[src/rtl/uart_word_rx.sv]
// UART receiver (8N1) that packs BYTES_PER_WORD bytes, first byte most significant, into one word.
// Define UART_WORD_RX_PARITY_EN to add an even-parity bit after the data bits.
module uart_word_rx #(
  parameter int CLKS_PER_BIT   = 434,
  parameter int BYTES_PER_WORD = 2
) (
  input  logic                        clk,
  input  logic                        rst,
  input  logic                        from_computer,
  output logic [8*BYTES_PER_WORD-1:0] word_out,
  output logic                        word_valid,
  input  logic                        word_ready,
  output logic                        frame_err,
  output logic                        overrun,
  output logic [2:0]                  fsm_state
);

  localparam int W   = 8 * BYTES_PER_WORD;
  localparam int CW  = $clog2(CLKS_PER_BIT + 1);
  localparam int BIW = (BYTES_PER_WORD > 1) ? $clog2(BYTES_PER_WORD) : 1;

`ifdef UART_WORD_RX_PARITY_EN
  typedef enum logic [2:0] {IDLE = 3'd0, START = 3'd1, DATA = 3'd2, STOP = 3'd3,
                            PARITY = 3'd4} state_t;
  logic par_bad;
`else
  typedef enum logic [2:0] {IDLE = 3'd0, START = 3'd1, DATA = 3'd2, STOP = 3'd3} state_t;
`endif

  state_t          state;
  logic            sync1, line;
  logic [CW-1:0]   cnt;
  logic [2:0]      bit_idx;
  logic [7:0]      shift;
  logic [BIW-1:0]  byte_idx;
  logic [W-1:0]    word_acc;
  logic            word_done;
  logic            stop_wait;

  assign fsm_state = state;

  always_ff @(posedge clk or posedge rst) begin
    if (rst) begin
      sync1 <= 1'b1;
      line  <= 1'b1;
    end else begin
      sync1 <= from_computer;
      line  <= sync1;
    end
  end

  always_ff @(posedge clk or posedge rst) begin
    if (rst) begin
      state     <= IDLE;
      cnt       <= '0;
      bit_idx   <= '0;
      shift     <= '0;
      byte_idx  <= '0;
      word_acc  <= '0;
      word_done <= 1'b0;
      stop_wait <= 1'b0;
      frame_err <= 1'b0;
`ifdef UART_WORD_RX_PARITY_EN
      par_bad   <= 1'b0;
`endif
    end else begin
      frame_err <= 1'b0;
      word_done <= 1'b0;
      case (state)
        IDLE: begin
          if (!line) begin
            state <= START;
            cnt   <= '0;
          end
        end
        START: begin
          // Mid-bit recheck rejects short glitches without flagging an error.
          if (cnt == CW'(CLKS_PER_BIT / 2)) begin
            cnt <= '0;
            if (line) begin
              state <= IDLE;
            end else begin
              bit_idx <= '0;
              state   <= DATA;
            end
          end else begin
            cnt <= cnt + 1'b1;
          end
        end
        DATA: begin
          if (cnt == CW'(CLKS_PER_BIT - 1)) begin
            cnt       <= '0;
            shift     <= {line, shift[7:1]};
            bit_idx   <= bit_idx + 1'b1;
            stop_wait <= 1'b0;
            if (bit_idx == 3'd7) begin
`ifdef UART_WORD_RX_PARITY_EN
              state <= PARITY;
`else
              state <= STOP;
`endif
            end
          end else begin
            cnt <= cnt + 1'b1;
          end
        end
`ifdef UART_WORD_RX_PARITY_EN
        PARITY: begin
          if (cnt == CW'(CLKS_PER_BIT - 1)) begin
            cnt   <= '0;
            state <= STOP;
            if (line != ^shift) begin
              frame_err <= 1'b1;
              par_bad   <= 1'b1;
              byte_idx  <= '0;
            end else begin
              par_bad <= 1'b0;
            end
          end else begin
            cnt <= cnt + 1'b1;
          end
        end
`endif
        STOP: begin
          if (stop_wait) begin
            // Broken frame: hold here until the line returns to idle.
            if (line) begin
              stop_wait <= 1'b0;
              state     <= IDLE;
            end
          end else if (cnt == CW'(CLKS_PER_BIT - 1)) begin
            cnt <= '0;
            if (line) begin
              state <= IDLE;
`ifdef UART_WORD_RX_PARITY_EN
              if (!par_bad)
`endif
              begin
                word_acc <= (word_acc << 8) | W'(shift);
                if (byte_idx == BIW'(BYTES_PER_WORD - 1)) begin
                  byte_idx  <= '0;
                  word_done <= 1'b1;
                end else begin
                  byte_idx <= byte_idx + 1'b1;
                end
              end
            end else begin
              frame_err <= 1'b1;
              byte_idx  <= '0;
              stop_wait <= 1'b1;
            end
          end else begin
            cnt <= cnt + 1'b1;
          end
        end
        default: state <= IDLE;
      endcase
    end
  end

  // Handshake: a word transfers on any edge with word_valid && word_ready; word_valid
  // then stays high only if a new word completes on that same edge.
  always_ff @(posedge clk or posedge rst) begin
    if (rst) begin
      word_out   <= '0;
      word_valid <= 1'b0;
      overrun    <= 1'b0;
    end else begin
      overrun <= 1'b0;
      if (word_done) begin
        if (!word_valid || word_ready) begin
          word_out   <= word_acc;
          word_valid <= 1'b1;
        end else begin
          overrun <= 1'b1;
        end
      end else if (word_valid && word_ready) begin
        word_valid <= 1'b0;
      end
    end
  end

endmodule

[config.mk]
export PLATFORM = ihp-sg13g2
export DESIGN_NAME = uart_word_rx
export DESIGN_NICKNAME = d
export VERILOG_FILES = /design/src/rtl/uart_word_rx.sv
export SDC_FILE = /design/constraint.sdc
export NUM_CORES = 1
export LEC_CHECK = 0
export BUFFER_PORTS_ARGS = -buffer_cell sg13g2_buf_2
export CAP_MARGIN = 0
export CORE_ASPECT_RATIO = 0.8
export CORE_MARGIN = 30
export CORE_UTILIZATION = 45
export DETAILED_ROUTE_END_ITERATION = 8
export HOLD_SLACK_MARGIN = 0.15
export PLACE_DENSITY = 0.64
export SYNTH_ARGS = -nofsm -noshare
export SYNTH_HDL_FRONTEND = slang
export SYNTH_SLANG_ARGS = --single-unit
[constraint.sdc]
create_clock -name clk -period 2.35 [get_ports clk]
set_clock_uncertainty 0.2 [all_clocks]
set_input_delay 0.47 -clock clk [delete_from_list [all_inputs] [get_ports clk]]
set_output_delay 0.47 -clock clk [all_outputs]
set_load 0.01 [all_outputs]
# Yosys cells after proc, flatten, opt, wreduce, memory -nomap -nowiden
# Index checks and enable logic that the tools add are counted.
dict set report classes {
  add_sub_neg 3
  n_mul 0
  n_div 0
  magnitude_cmp 0
  eq_ne 14
  shifts 0
  mux 37
  n_bitwise 2
  n_reduce_logical 17
}
# cell count
set ops {}
lappend ops {{two-way mux 9 bit} 4}
lappend ops {{case mux 9 bit (4 select lines)} 1}
lappend ops {{two-way mux 3 bit} 10}
lappend ops {{two-way mux 1 bit} 18}
lappend ops {{OR 16 x 8 -> 16 bit} 1}
lappend ops {{!= test 2 bit, second input constant} 6}
lappend ops {{case mux 3 bit (4 select lines)} 1}
lappend ops {{adder 9 x 1 -> 9 bit, second input constant} 1}
lappend ops {{equality test 9 x 8 -> 1 bit, second input constant} 1}
lappend ops {{equality test 9 bit, second input constant} 1}
lappend ops {{AND reduction 2 bit} 4}
lappend ops {{AND reduction 4 bit} 2}
lappend ops {{equality test 3 x 2 -> 1 bit, second input constant} 2}
lappend ops {{case mux 3 bit (2 select lines)} 1}
lappend ops {{AND reduction 3 bit} 2}
lappend ops {{nonzero test 2 bit} 3}
lappend ops {{AND reduction 5 bit} 1}
lappend ops {{nonzero test 4 bit} 1}
lappend ops {{adder 3 x 1 -> 3 bit, second input constant} 1}
lappend ops {{equality test 3 x 1 -> 1 bit, second input constant} 1}
lappend ops {{equality test 3 bit, second input constant} 1}
lappend ops {{zero test 3 bit} 1}
lappend ops {{!= test 3 bit, second input constant} 1}
lappend ops {{two-way mux 2 bit} 1}
lappend ops {{7 further kinds} 7}
dict set report totals {
  regBits 63
  latchBits 0
  mem_bits_rw 0
  rom_bits 0
  inputBits 4
  out_inout_bits 22
  memories 0
}

# Depth between registers and ports, before layout
# Gate-level depths: netlist of run 1.
dict set report depth {
  ltp_word 5
  ltp_mapped 7
  mapped_depth_nobuf 4
}

# Least setup slack after synthesis of run 1
# No wires, ideal clock.
dict set report synth_timing {
  path_kind {input to register}
  start {input word_ready}
  end {register word_out[0]}
  setup_ps 122
  t_arrival_ps 1144
  slack_ps 884
  cell_stages 4
  path_cell_list {nand2b_1 nand2_1 buf_1 mux2_1}
}
dict set report synth_between {
  elab_chain_len 2
}
# item line_no
set synth_lines {}
lappend synth_lines {{start, declared} 12} ;# input logic word_ready,
lappend synth_lines {{logical OR 1 bit} 171} ;# if (!word_valid || word_ready) begin
lappend synth_lines {{AND reduction 2 bit (no source line)} -}
lappend synth_lines {{end signal, assigned} 172} ;# word_out <= word_acc;
lappend synth_lines {{end, declared} 10} ;# output logic [8*BYTES_PER_WORD-1:0] word_out,
# No other way between the ends.
# A chain may end at the register's enable or synchronous reset.

# Worst setup path after layout of run 1
dict set report layout_timing {
  start {register cnt[7]}
  end {register word_acc[10]}
}
dict set report layout_between {
  elab_chain_len 2
}
# item line_no
set layout_lines {}
lappend layout_lines {{start, declared} 32} ;# logic [CW-1:0] cnt;
lappend layout_lines {{start signal, assigned} 87} ;# cnt <= cnt + 1'b1;
lappend layout_lines {{start signal, assigned} 104} ;# cnt <= cnt + 1'b1;
lappend layout_lines {{start signal, assigned} 153} ;# cnt <= cnt + 1'b1;
lappend layout_lines {{equality test 9 bit} 131} ;# end else if (cnt == CW'(CLKS_PER_BIT - 1)) begin
lappend layout_lines {{AND reduction 4 bit (no source line)} -}
lappend layout_lines {{end signal, assigned} 139} ;# word_acc <= (word_acc << 8) | W'(shift);
lappend layout_lines {{end, declared} 36} ;# logic [W-1:0] word_acc;
# No other way between the ends.

==> flow_summary.toml, run 1 <==
[timing]
fin_crit_sh_pct = 88.1
hold_ws_ns = 0.142
finalHoldViolCount = 0
drv_fanout = 1
setup_violations = 0
final_max_slew_viol_count = 0
worst_pin_slew_ns = 0.426
fmax_mhz = 483
post-route-min-period_ns = 2.07
rsz0062_at_grt = "false"
tns_ns = 0
slew_headroom_pct = 83.0

[global_route]
grt.overflow.total = 0
grt_max_degree = 17
grt_usage_pct = 4.73
antenna_found_initial = 0
grt_pass1_wl_microns = 14900
grt_pass1_vias = 2304

[worst_setup_path]
critPathLaunch = "cnt[7]$_DFFE_PP0P_"
required_ns = 2.35
crit_fanout = 8
critical_path.top_delay_family = "simple AND/OR/NAND/NOR gates"
crit_buf_inv = 2
cp-start-kind = "register"
cp_cell_sequence = "nand2_1 -> nor3_2 -> nand4_1 -> buf_4 -> mux2_1 -> dlygate4sd3_1"
path_class = "reg -> reg"
endpoint_kind = "register"
crit_cells = 6
worstPathArrival_ns = 2.07
rr_worst_depth = 6
slowest_delay_ns = 0.43
r2r_start = "cnt[7]$_DFFE_PP0P_"
slowest_stage = "nand4_1"

[routing]
route.detailed.drc = 0
via_per_inst = 6.02
drtIter0Drc = 77
wl_per_cell_microns = 26.1
wl_metal4_microns = 79
ant_nets = 0
drt_wl_total_microns = 9100
wl_metal2_microns = 5090
first_pass_iters = 4
routed-wl-metal3_microns = 3930
num_vias = 2100

[final_layout]
areaGrowthSynthToFinish_pct = 33.4
drive_gt1_share_pct = 13.8
antennaDiodeCount = 0
finish.utilization_pct = 60.5
fillerInstances = 533
nets = 353

[floorplanning]
taps = 0
die_w_microns = 179
io_pins = 26
die_y_microns = 155
start_util_pct = 45.3
dieArea_sq_um = 27600
fp.coreArea_sq_um = 11200
rows = 25

[logic_synthesis]
synth.cell_area_sq_um = 5060
avgSynthCellArea_sq_um = 21.8
synth_top_flop_cell = "dfrbpq_1"
synth_top_area_cell = "dfrbpq_1"
synth-seq-area-share_pct = 60.0
synth.most_common_cell = "dfrbpq_1"
syn_inst = 232
netlist.area_leader.share_pct = 60.0
synth_nets = 236
synth_common_cells = "62 x dfrbpq_1, 41 x mux2_1, 12 x inv_1, 10 x nor2_1, 10 x nor3_1"
yosys_warnings = 1
ys_top_cells_by_area = "dfrbpq_1 60%, mux2_1 15%, xnor2_1 2.3%"
synthDistinctLibCells = 31
ys_ff_latch = 62

[worst_hold_path]
min_from = "word_acc[3]$_DFFE_PP0P_"
worstHoldPathCells = 1
hold_path.class = "reg -> reg"

[clocking]
cts-root-buf = "buf_4"
clk_pin_slew_ns = 0.03
clock-sinks = 62
cts_resized = 0
cts_buffers = 17
cts_buffer_depth = 2
clkLatencyLatePin_ns = 0.32
htreeDepth = 4
cts_tree = "built"

[status]
violations = "fanout limit"
status = "finished, violations left"

[pwr]
peakVddDrop_uv = 4710
leakage_nw = 334
p_per_area_nw_per_um2 = 376

[placement]
port_buffers = 24
hpwl_microns = 5630
gp_congestion = 0.470

[job]
max_cap_viol_count = 0
-- timing repair --
action                                  in CTS  in global routing
setup buffers                                0                  0
hold buffers                                63                  0
endpoints found under the setup margin       0                  0
hold endpoints to repair                    47                  0
-- worst register-to-register path, stage delays in order, from the launching register on --
cell and delay, ns:
dfrbpq_1 0.24, nand2_1 0.12, nor3_2 0.21, nand4_1 0.43, buf_4 0.22, mux2_1 0.14, dlygate4sd3_1 0.39
-- cells in the final DEF (no fill, tap or decap), types with 5 or more instances in the layout --
cell type      netlist  routed
dlygate4sd3_1        0      63
dfrbpq_1            62      62
mux2_1              41      41
buf_2                2      26
buf_1                4      18
buf_8                2      16
inv_1               12      14
nor2_1              10      10
nor3_1              10      10
nor4_1               9       9
nand4_1              8       8
o21ai_1              8       8
xnor2_1              8       8
nand2_1              7       7
a21oi_1              7       7
nor2b_1              6       6
nand3_1              6       6
nand2b_1             5       5
-- sequential cells by signal, indices dropped and copies added, names as in the netlist --
| name | cells |
|---|---|
| bit_idx | 3 |
| byte_idx | 1 |
| cnt | 9 |
| frame_err | 1 |
| fsm_state | 2 |
| line | 1 |
| overrun | 1 |
| shift | 8 |
| stop_wait | 1 |
| sync1 | 1 |
| word_acc | 16 |
| word_done | 1 |
| word_out | 16 |
| word_valid | 1 |
-- routing by layer --
layer,track usage [%],part of all wire [%]
Metal4,0,0.87
Metal2,12.2,56
Metal3,7.22,43
Metal5,0,0
-- final timing paths --
check | to | slack, ns
hold reg to reg | word_acc[11]$_DFFE_PP0P_ | 0.14
setup reg to reg | word_acc[10]$_DFFE_PP0P_ | 0.28
setup / recovery | word_acc[10]$_DFFE_PP0P_ | 0.28
hold / removal | word_acc[11]$_DFFE_PP0P_ | 0.14
min in group asynchronous | shift[0]$_DFFE_PP0P_ | 0.25
max in group asynchronous | word_valid$_DFFE_PP0P_ | 1.24
-- area by class of cell --
cell class | count | area (sq um) | share of cell area (%)
timing repair buffer | 108 | 1410 | 20.9
clock inverter | 2 | 10.9 | 0.161
tie | 1 | 7.26 | 0.108
sequential | 62 | 3040 | 45.0
inverter | 12 | 65.3 | 0.968
clock buffer | 17 | 392 | 5.81
multi-input combinational | 147 | 1830 | 27.1
-- power breakdown --
| group | total (mW) | switching (mW) | internal [mW] |
|---|---|---|---|
| clock network | 0.805 | 0.291 | 0.514 |
| logic | 0.164 | 0.0933 | 0.0710 |
| registers | 1.57 | 0.0599 | 1.51 |
-- metrics by stage --
step | std cells | worst slack (ns) | power [mW] | area, sq um
2_1_floorplan | 232 | 0.385 | 1.71 | 5060
3_5_place_dp | 267 | 0.669 | 1.74 | 5320
3_3_place_gp | 267 | 0.712 | 1.74 | 5320
5_1_grt | 349 | 0.165 | 2.62 | 6750
4_1_cts | 349 | 0.299 | 2.54 | 6750
6_report | 349 | 0.280 | 2.54 | 6750
-- cell families after synthesis --
kind of cell           share of synthesized area [%]
AND/OR/NAND/NOR                                 14.9
flip-flops                                      60.0
multiplexers                                    14.7
buffers and inverters                           3.73
AO/OA/AOI/OAI                                   4.20
XOR/XNOR                                        2.30
other                                          0.143
Power figures use the tool's default switching activity.
==> run 2, diff against run 1 <==
--- a/config.mk
+++ b/config.mk
@@ -6,5 +6,4 @@
 export NUM_CORES = 1
 export LEC_CHECK = 0
-export BUFFER_PORTS_ARGS = -buffer_cell sg13g2_buf_2
 export CAP_MARGIN = 0
 export CORE_ASPECT_RATIO = 0.8
@@ -12,6 +11,7 @@
 export CORE_UTILIZATION = 45
 export DETAILED_ROUTE_END_ITERATION = 8
+export DONT_BUFFER_PORTS = 1
 export HOLD_SLACK_MARGIN = 0.15
-export PLACE_DENSITY = 0.64
+export PLACE_DENSITY = 0.7
 export SYNTH_ARGS = -nofsm -noshare
 export SYNTH_HDL_FRONTEND = slang
==> constraint.sdc (replaced) <==
create_clock -name clk -period 2.35 [get_ports clk]
set_clock_uncertainty 0.2 [all_clocks]
set_input_delay 0.235 -clock clk [delete_from_list [all_inputs] [get_ports clk]]
set_output_delay 0.235 -clock clk [all_outputs]
set_load 0.01 [all_outputs]
==> run 2 against run 1 <==
Register-to-register slack got worse by 0.09 ns. Fmax decreased by 4.2%. Critical path type unchanged. Critical path depth increased by 1. Largest cell class unchanged. Global-route usage decreased by 0.49 points. Final cell count decreased by 13%. Die area unchanged. Via count decreased by 6.0%. Clock-buffer cell count unchanged. Final area decreased by 8.8%. The run still ends with fanout limit unresolved.
==> flow_summary.toml, run 2 (synthesis results as in run 1) <==
[status]
status = "finished, violations left"
violations = "fanout limit"

[final_layout]
layout_common_cells = "62 x dfrbpq_1, 41 x mux2_1, 40 x dlygate4sd3_1, 22 x buf_1, 16 x buf_8"
layout_commonest_cell = "dfrbpq_1"
antennaDiodeCount = 0
finish.utilization_pct = 55.1
nets = 307
fillerInstances = 570
areaGrowthSynthToFinish_pct = 21.6
reg_top3 = "word_acc: 16 flops, word_out: 16 flops, cnt: 9 flops"
drive_gt1_share_pct = 6.93

[routing]
ant_nets = 0
first_pass_iters = 4
route.detailed.drc = 0
drtIter0Drc = 72
wl_per_cell_microns = 27.9
num_vias = 1975
drt_wl_total_microns = 8450
via_per_inst = 6.52

[clocking]
clkLatencyLatePin_ns = 0.33
clk_pin_slew_ns = 0.03
cts_tree = "built"
cts_buffer_depth = 2
cts_resized = 0
cts-root-buf = "buf_4"
clock-sinks = 62
cts_buffers = 17
htreeDepth = 4

[worst_setup_path]
reg2reg_to = "word_acc[14]$_DFFE_PP0P_"
rr_worst_depth = 7
endpoint = "word_acc[14]$_DFFE_PP0P_"
critPathLaunch = "cnt[0]$_DFFE_PP0P_"
worstPathArrival_ns = 2.16
cp-start-kind = "register"
crit_fanout = 8
path_class = "reg -> reg"
r2r_start = "cnt[0]$_DFFE_PP0P_"
endpoint_kind = "register"
required_ns = 2.35
r2r_slack_ns = 0.19

[timing]
post-route-min-period_ns = 2.16
final_max_slew_viol_count = 0
drv_fanout = 1
fin_crit_sh_pct = 91.9
fin_ws_ns = 0.191
fmax_mhz = 463
finalHoldViolCount = 0
rsz0062_at_grt = "false"
hold_ws_ns = 0.150
slew_headroom_pct = 83.1
worst_pin_slew_ns = 0.424
tns_ns = 0
setup_violations = 0

[pwr]
clkPwrFrac_pct = 31.5
p_total_mw = 2.54
p_per_area_nw_per_um2 = 412
leakage_nw = 362
seq_power_share_pct = 61.9
p_comb_share_pct = 6.6
switching_power_mw = 0.441
peakVddDrop_uv = 3720
switching_share_pct = 17.4
p_int_mw = 2.09

[global_route]
grt_pass1_vias = 1983
grtUsagemetal2_pct = 10.5
grt_pass1_wl_microns = 13000
grt_max_degree = 17
antenna_found_initial = 0
use_metal4_pct = 0
use_metal3_pct = 6.86
grt_usage_pct = 4.24
grt.overflow.total = 0
busiest_layer = "Metal2"

[job]
max_cap_viol_count = 0

[floorplanning]
taps = 0
fp.coreArea_sq_um = 11200
dieArea_sq_um = 27600
die_y_microns = 155
start_util_pct = 45.3
io_pins = 26
die_w_microns = 179
rows = 25

[placement]
gp_congestion = 0.479
port_buffers = 0
hpwl_microns = 5670
dp_slack_ns = 0.579

[worst_hold_path]
hold_path.class = "reg -> reg"
-- run 2: power groups by stage --
stage               clock network (mW)  logic [mW]  registers (mW)
floorplan                            0       0.145            1.56
global placement                     0       0.158            1.58
detailed placement                   0       0.160            1.58
CTS                              0.817       0.165            1.57
global route                     0.854       0.183            1.58
finish                           0.799       0.167            1.57
-- run 2: worst max-delay path, cell delays in order, from the launching register on --
cell and delay, ns:
dfrbpq_1 0.20, buf_1 0.16, nand2_2 0.12, nor2_2 0.15
nand4_1 0.40, buf_1 0.27, mux2_1 0.16, dlygate4sd3_1 0.38
-- run 2: worst min path at each step --
stage,cells after the start,to,slack (ns),from
3_3_place_gp,0,line$_DFF_PP1_,-0.01,sync1$_DFF_PP1_
5_1_grt,1,word_out[6]$_DFFE_PP0P_,0.17,word_out[6]$_DFFE_PP0P_
2_1_floorplan,0,line$_DFF_PP1_,-0.02,sync1$_DFF_PP1_
4_1_cts,1,shift[1]$_DFFE_PP0P_,0.15,shift[2]$_DFFE_PP0P_
3_5_place_dp,0,line$_DFF_PP1_,-0.01,sync1$_DFF_PP1_
6_report,1,word_out[6]$_DFFE_PP0P_,0.15,word_out[6]$_DFFE_PP0P_
-- run 2: final cells by class --
class / count / area (sq um) / area share (%)
sequential: 62 / 3040 / 49.4
tie: 1 / 7.26 / 0.118
inverter: 12 / 65.3 / 1.06
timing repair buffer: 62 / 813 / 13.2
clock buffer: 17 / 392 / 6.37
clock inverter: 2 / 10.9 / 0.177
multi-input combinational: 147 / 1830 / 29.7
-- run 2: repair_timing --
item                       in CTS  in global routing
setup endpoints to repair       0                  0
hold buffers                   40                  0
hold endpoints to repair       47                  0
setup buffers                   0                  0
-- run 2: per-stage QoR --
stage / cell area, sq um / cells
global route: 6150 / 303
CTS: 6150 / 303
floorplan: 5060 / 232
detailed placement: 5090 / 244
global placement: 5090 / 244
finish: 6150 / 303
-- run 2: layer usage --
layer   part of all wire (%)  routed length (microns)  vias up
Metal3                    46                     3850       57
Metal5                  0.27                       23        -
Metal4                   3.3                      278        4
Metal2                    51                     4290      894
Metal1                     -                        -     1020
==> run 3, diff against run 2 <==
- GPL_ROUTABILITY_DRIVEN: unset -> 1
- clock period: 2.35 -> 2.7 ns (I/O delays scaled with it)
==> run 3 against run 2 <==
Sequential power down 13%. Sequential cell count unchanged. Largest cell class unchanged. Final cell count is 0.33% higher. First-iteration DRC count up 8.3%. The run still ends with fanout limit unresolved. Via count is 1.4% higher. Critical path depth up 1. Fmax shrank 0.81%. Global-route usage up 0.082 points.
==> flow_summary.toml, run 3 (synthesis results as in run 1) <==
[pwr]
p_per_area_nw_per_um2 = 358
p_int_mw = 1.82
leakage_nw = 366
switching_power_mw = 0.390
clkPwrFrac_pct = 31.7
seq_power_share_pct = 61.7
peakVddDrop_uv = 3290
p_comb_share_pct = 6.6
switching_share_pct = 17.6
p_total_mw = 2.21

[routing]
num_vias = 2002
via_per_inst = 6.59
wl_metal2_microns = 4120
drt_wl_total_microns = 8410
routed-wl-metal3_microns = 3920
ant_nets = 0
first_pass_iters = 4
route.detailed.drc = 0
wl_metal4_microns = 333
wl_per_cell_microns = 27.7
drtIter0Drc = 78

[global_route]
grt_max_degree = 17
grt_pass1_wl_microns = 13200
use_metal4_pct = 0.0806
grt_usage_pct = 4.32
use_metal3_pct = 7.21
busiest_layer = "Metal2"
grt.overflow.total = 0
grt_pass1_vias = 2068
grtUsagemetal2_pct = 10.3
antenna_found_initial = 0

[worst_setup_path]
endpoint_kind = "register"
worstPathArrival_ns = 2.19
required_ns = 2.71
r2r_slack_ns = 0.52
cp-start-kind = "register"
path_class = "reg -> reg"
crit_fanout = 7

[clocking]
clk_pin_slew_ns = 0.03
cts_tree = "built"
clkLatencyLatePin_ns = 0.33
cts_hold_buffers = 42
cts_buffer_depth = 2
clock-sinks = 62
post-cts-setup-buffers = 0
cts_buffers = 17
cts_resized = 0
cts-root-buf = "buf_4"
htreeDepth = 4

[floorplanning]
rows = 25
die_y_microns = 155
taps = 0
start_util_pct = 45.3
dieArea_sq_um = 27600
io_pins = 26
fp.coreArea_sq_um = 11200
die_w_microns = 179

[final_layout]
drive_gt1_share_pct = 6.91
areaGrowthSynthToFinish_pct = 22.1
antennaDiodeCount = 0
reg_top3 = "word_acc: 16 flops, word_out: 16 flops, cnt: 9 flops"
nets = 308
layout_common_cells = "62 x dfrbpq_1, 42 x dlygate4sd3_1, 41 x mux2_1, 21 x buf_1, 16 x buf_8"
layout_commonest_cell = "dfrbpq_1"
fillerInstances = 530

[timing]
rsz0062_at_grt = "false"
slew_headroom_pct = 86.7
finalHoldViolCount = 0
final_max_slew_viol_count = 0
post-route-min-period_ns = 2.18
worst_pin_slew_ns = 0.334
fmax_mhz = 459
tns_ns = 0
drv_fanout = 1
setup_violations = 0
fin_crit_sh_pct = 80.6

[job]
max_cap_viol_count = 0

[status]
status = "finished, violations left"
violations = "fanout limit"

[placement]
gp_congestion = 0.481
port_buffers = 0
hpwl_microns = 5430

[worst_hold_path]
hold_path.class = "reg -> reg"
run 3: cell count changes in the layout (fill, tap and decap cells not counted), sizes merged:
cell	delta
dlygate4sd3	+2
buf	-1
run 3: path summary, 6_finish.rpt:
path,endpoint,from,depth (start not counted)
setup / recovery,word_acc[12]$_DFFE_PP0P_,cnt[0]$_DFFE_PP0P_,8
max in group asynchronous,word_out[15]$_DFFE_PP0P_,rst,5
setup reg to reg,word_acc[12]$_DFFE_PP0P_,cnt[0]$_DFFE_PP0P_,8
min in group asynchronous,word_out[7]$_DFFE_PP0P_,rst,2
hold reg to reg,word_out[3]$_DFFE_PP0P_,word_out[3]$_DFFE_PP0P_,1
hold / removal,word_out[3]$_DFFE_PP0P_,word_out[3]$_DFFE_PP0P_,1
run 3: layout make-up:
cell class	instances	area [sq um]	share of cell area [%]
Inverter	12	65.3	1.06
Multi-Input combinational cell	147	1830	29.6
Sequential cell	62	3040	49.2
Clock buffer	17	392	6.35
Timing Repair Buffer	63	838	13.6
Tie cell	1	7.26	0.118
Clock inverter	2	10.9	0.176
run 3: critical path: stages (launching register included):
cell	delay, ns
dfrbpq_1	0.21
buf_1	0.15
nand2_2	0.11
nor2_2	0.16
nand4_1	0.32
buf_1	0.20
buf_1	0.16
mux2_1	0.16
dlygate4sd3_1	0.39
run 3: through the flow:
step	hold slack, ns	util [%]	worst slack, ns	instance area [sq um]	std cells
final	0.150	55.3	0.523	6180	304
after global routing	0.166	55.3	0.420	6180	304
after CTS	0.151	55.3	0.593	6180	304
after detailed placement	-0.0158	45.6	0.988	5090	243
after global placement	-0.0140	45.6	1.02	5090	243
after floorplan	-0.0164	-	0.935	5060	232
run 3: power groups by stage:
stage | logic [mW] | registers, mW | clock network (mW)
CTS | 0.145 | 1.36 | 0.711
detailed placement | 0.140 | 1.38 | 0
finish | 0.146 | 1.37 | 0.702
global placement | 0.138 | 1.38 | 0
floorplan | 0.127 | 1.36 | 0
global route | 0.161 | 1.37 | 0.756
run 3: per-layer routing:
layer / vias to the layer above / part of all wire (%)
Metal1: 1020 / -
Metal2: 922 / 49
Metal3: 58 / 47
Metal4: 2 / 4.0
Metal5: - / 0.39
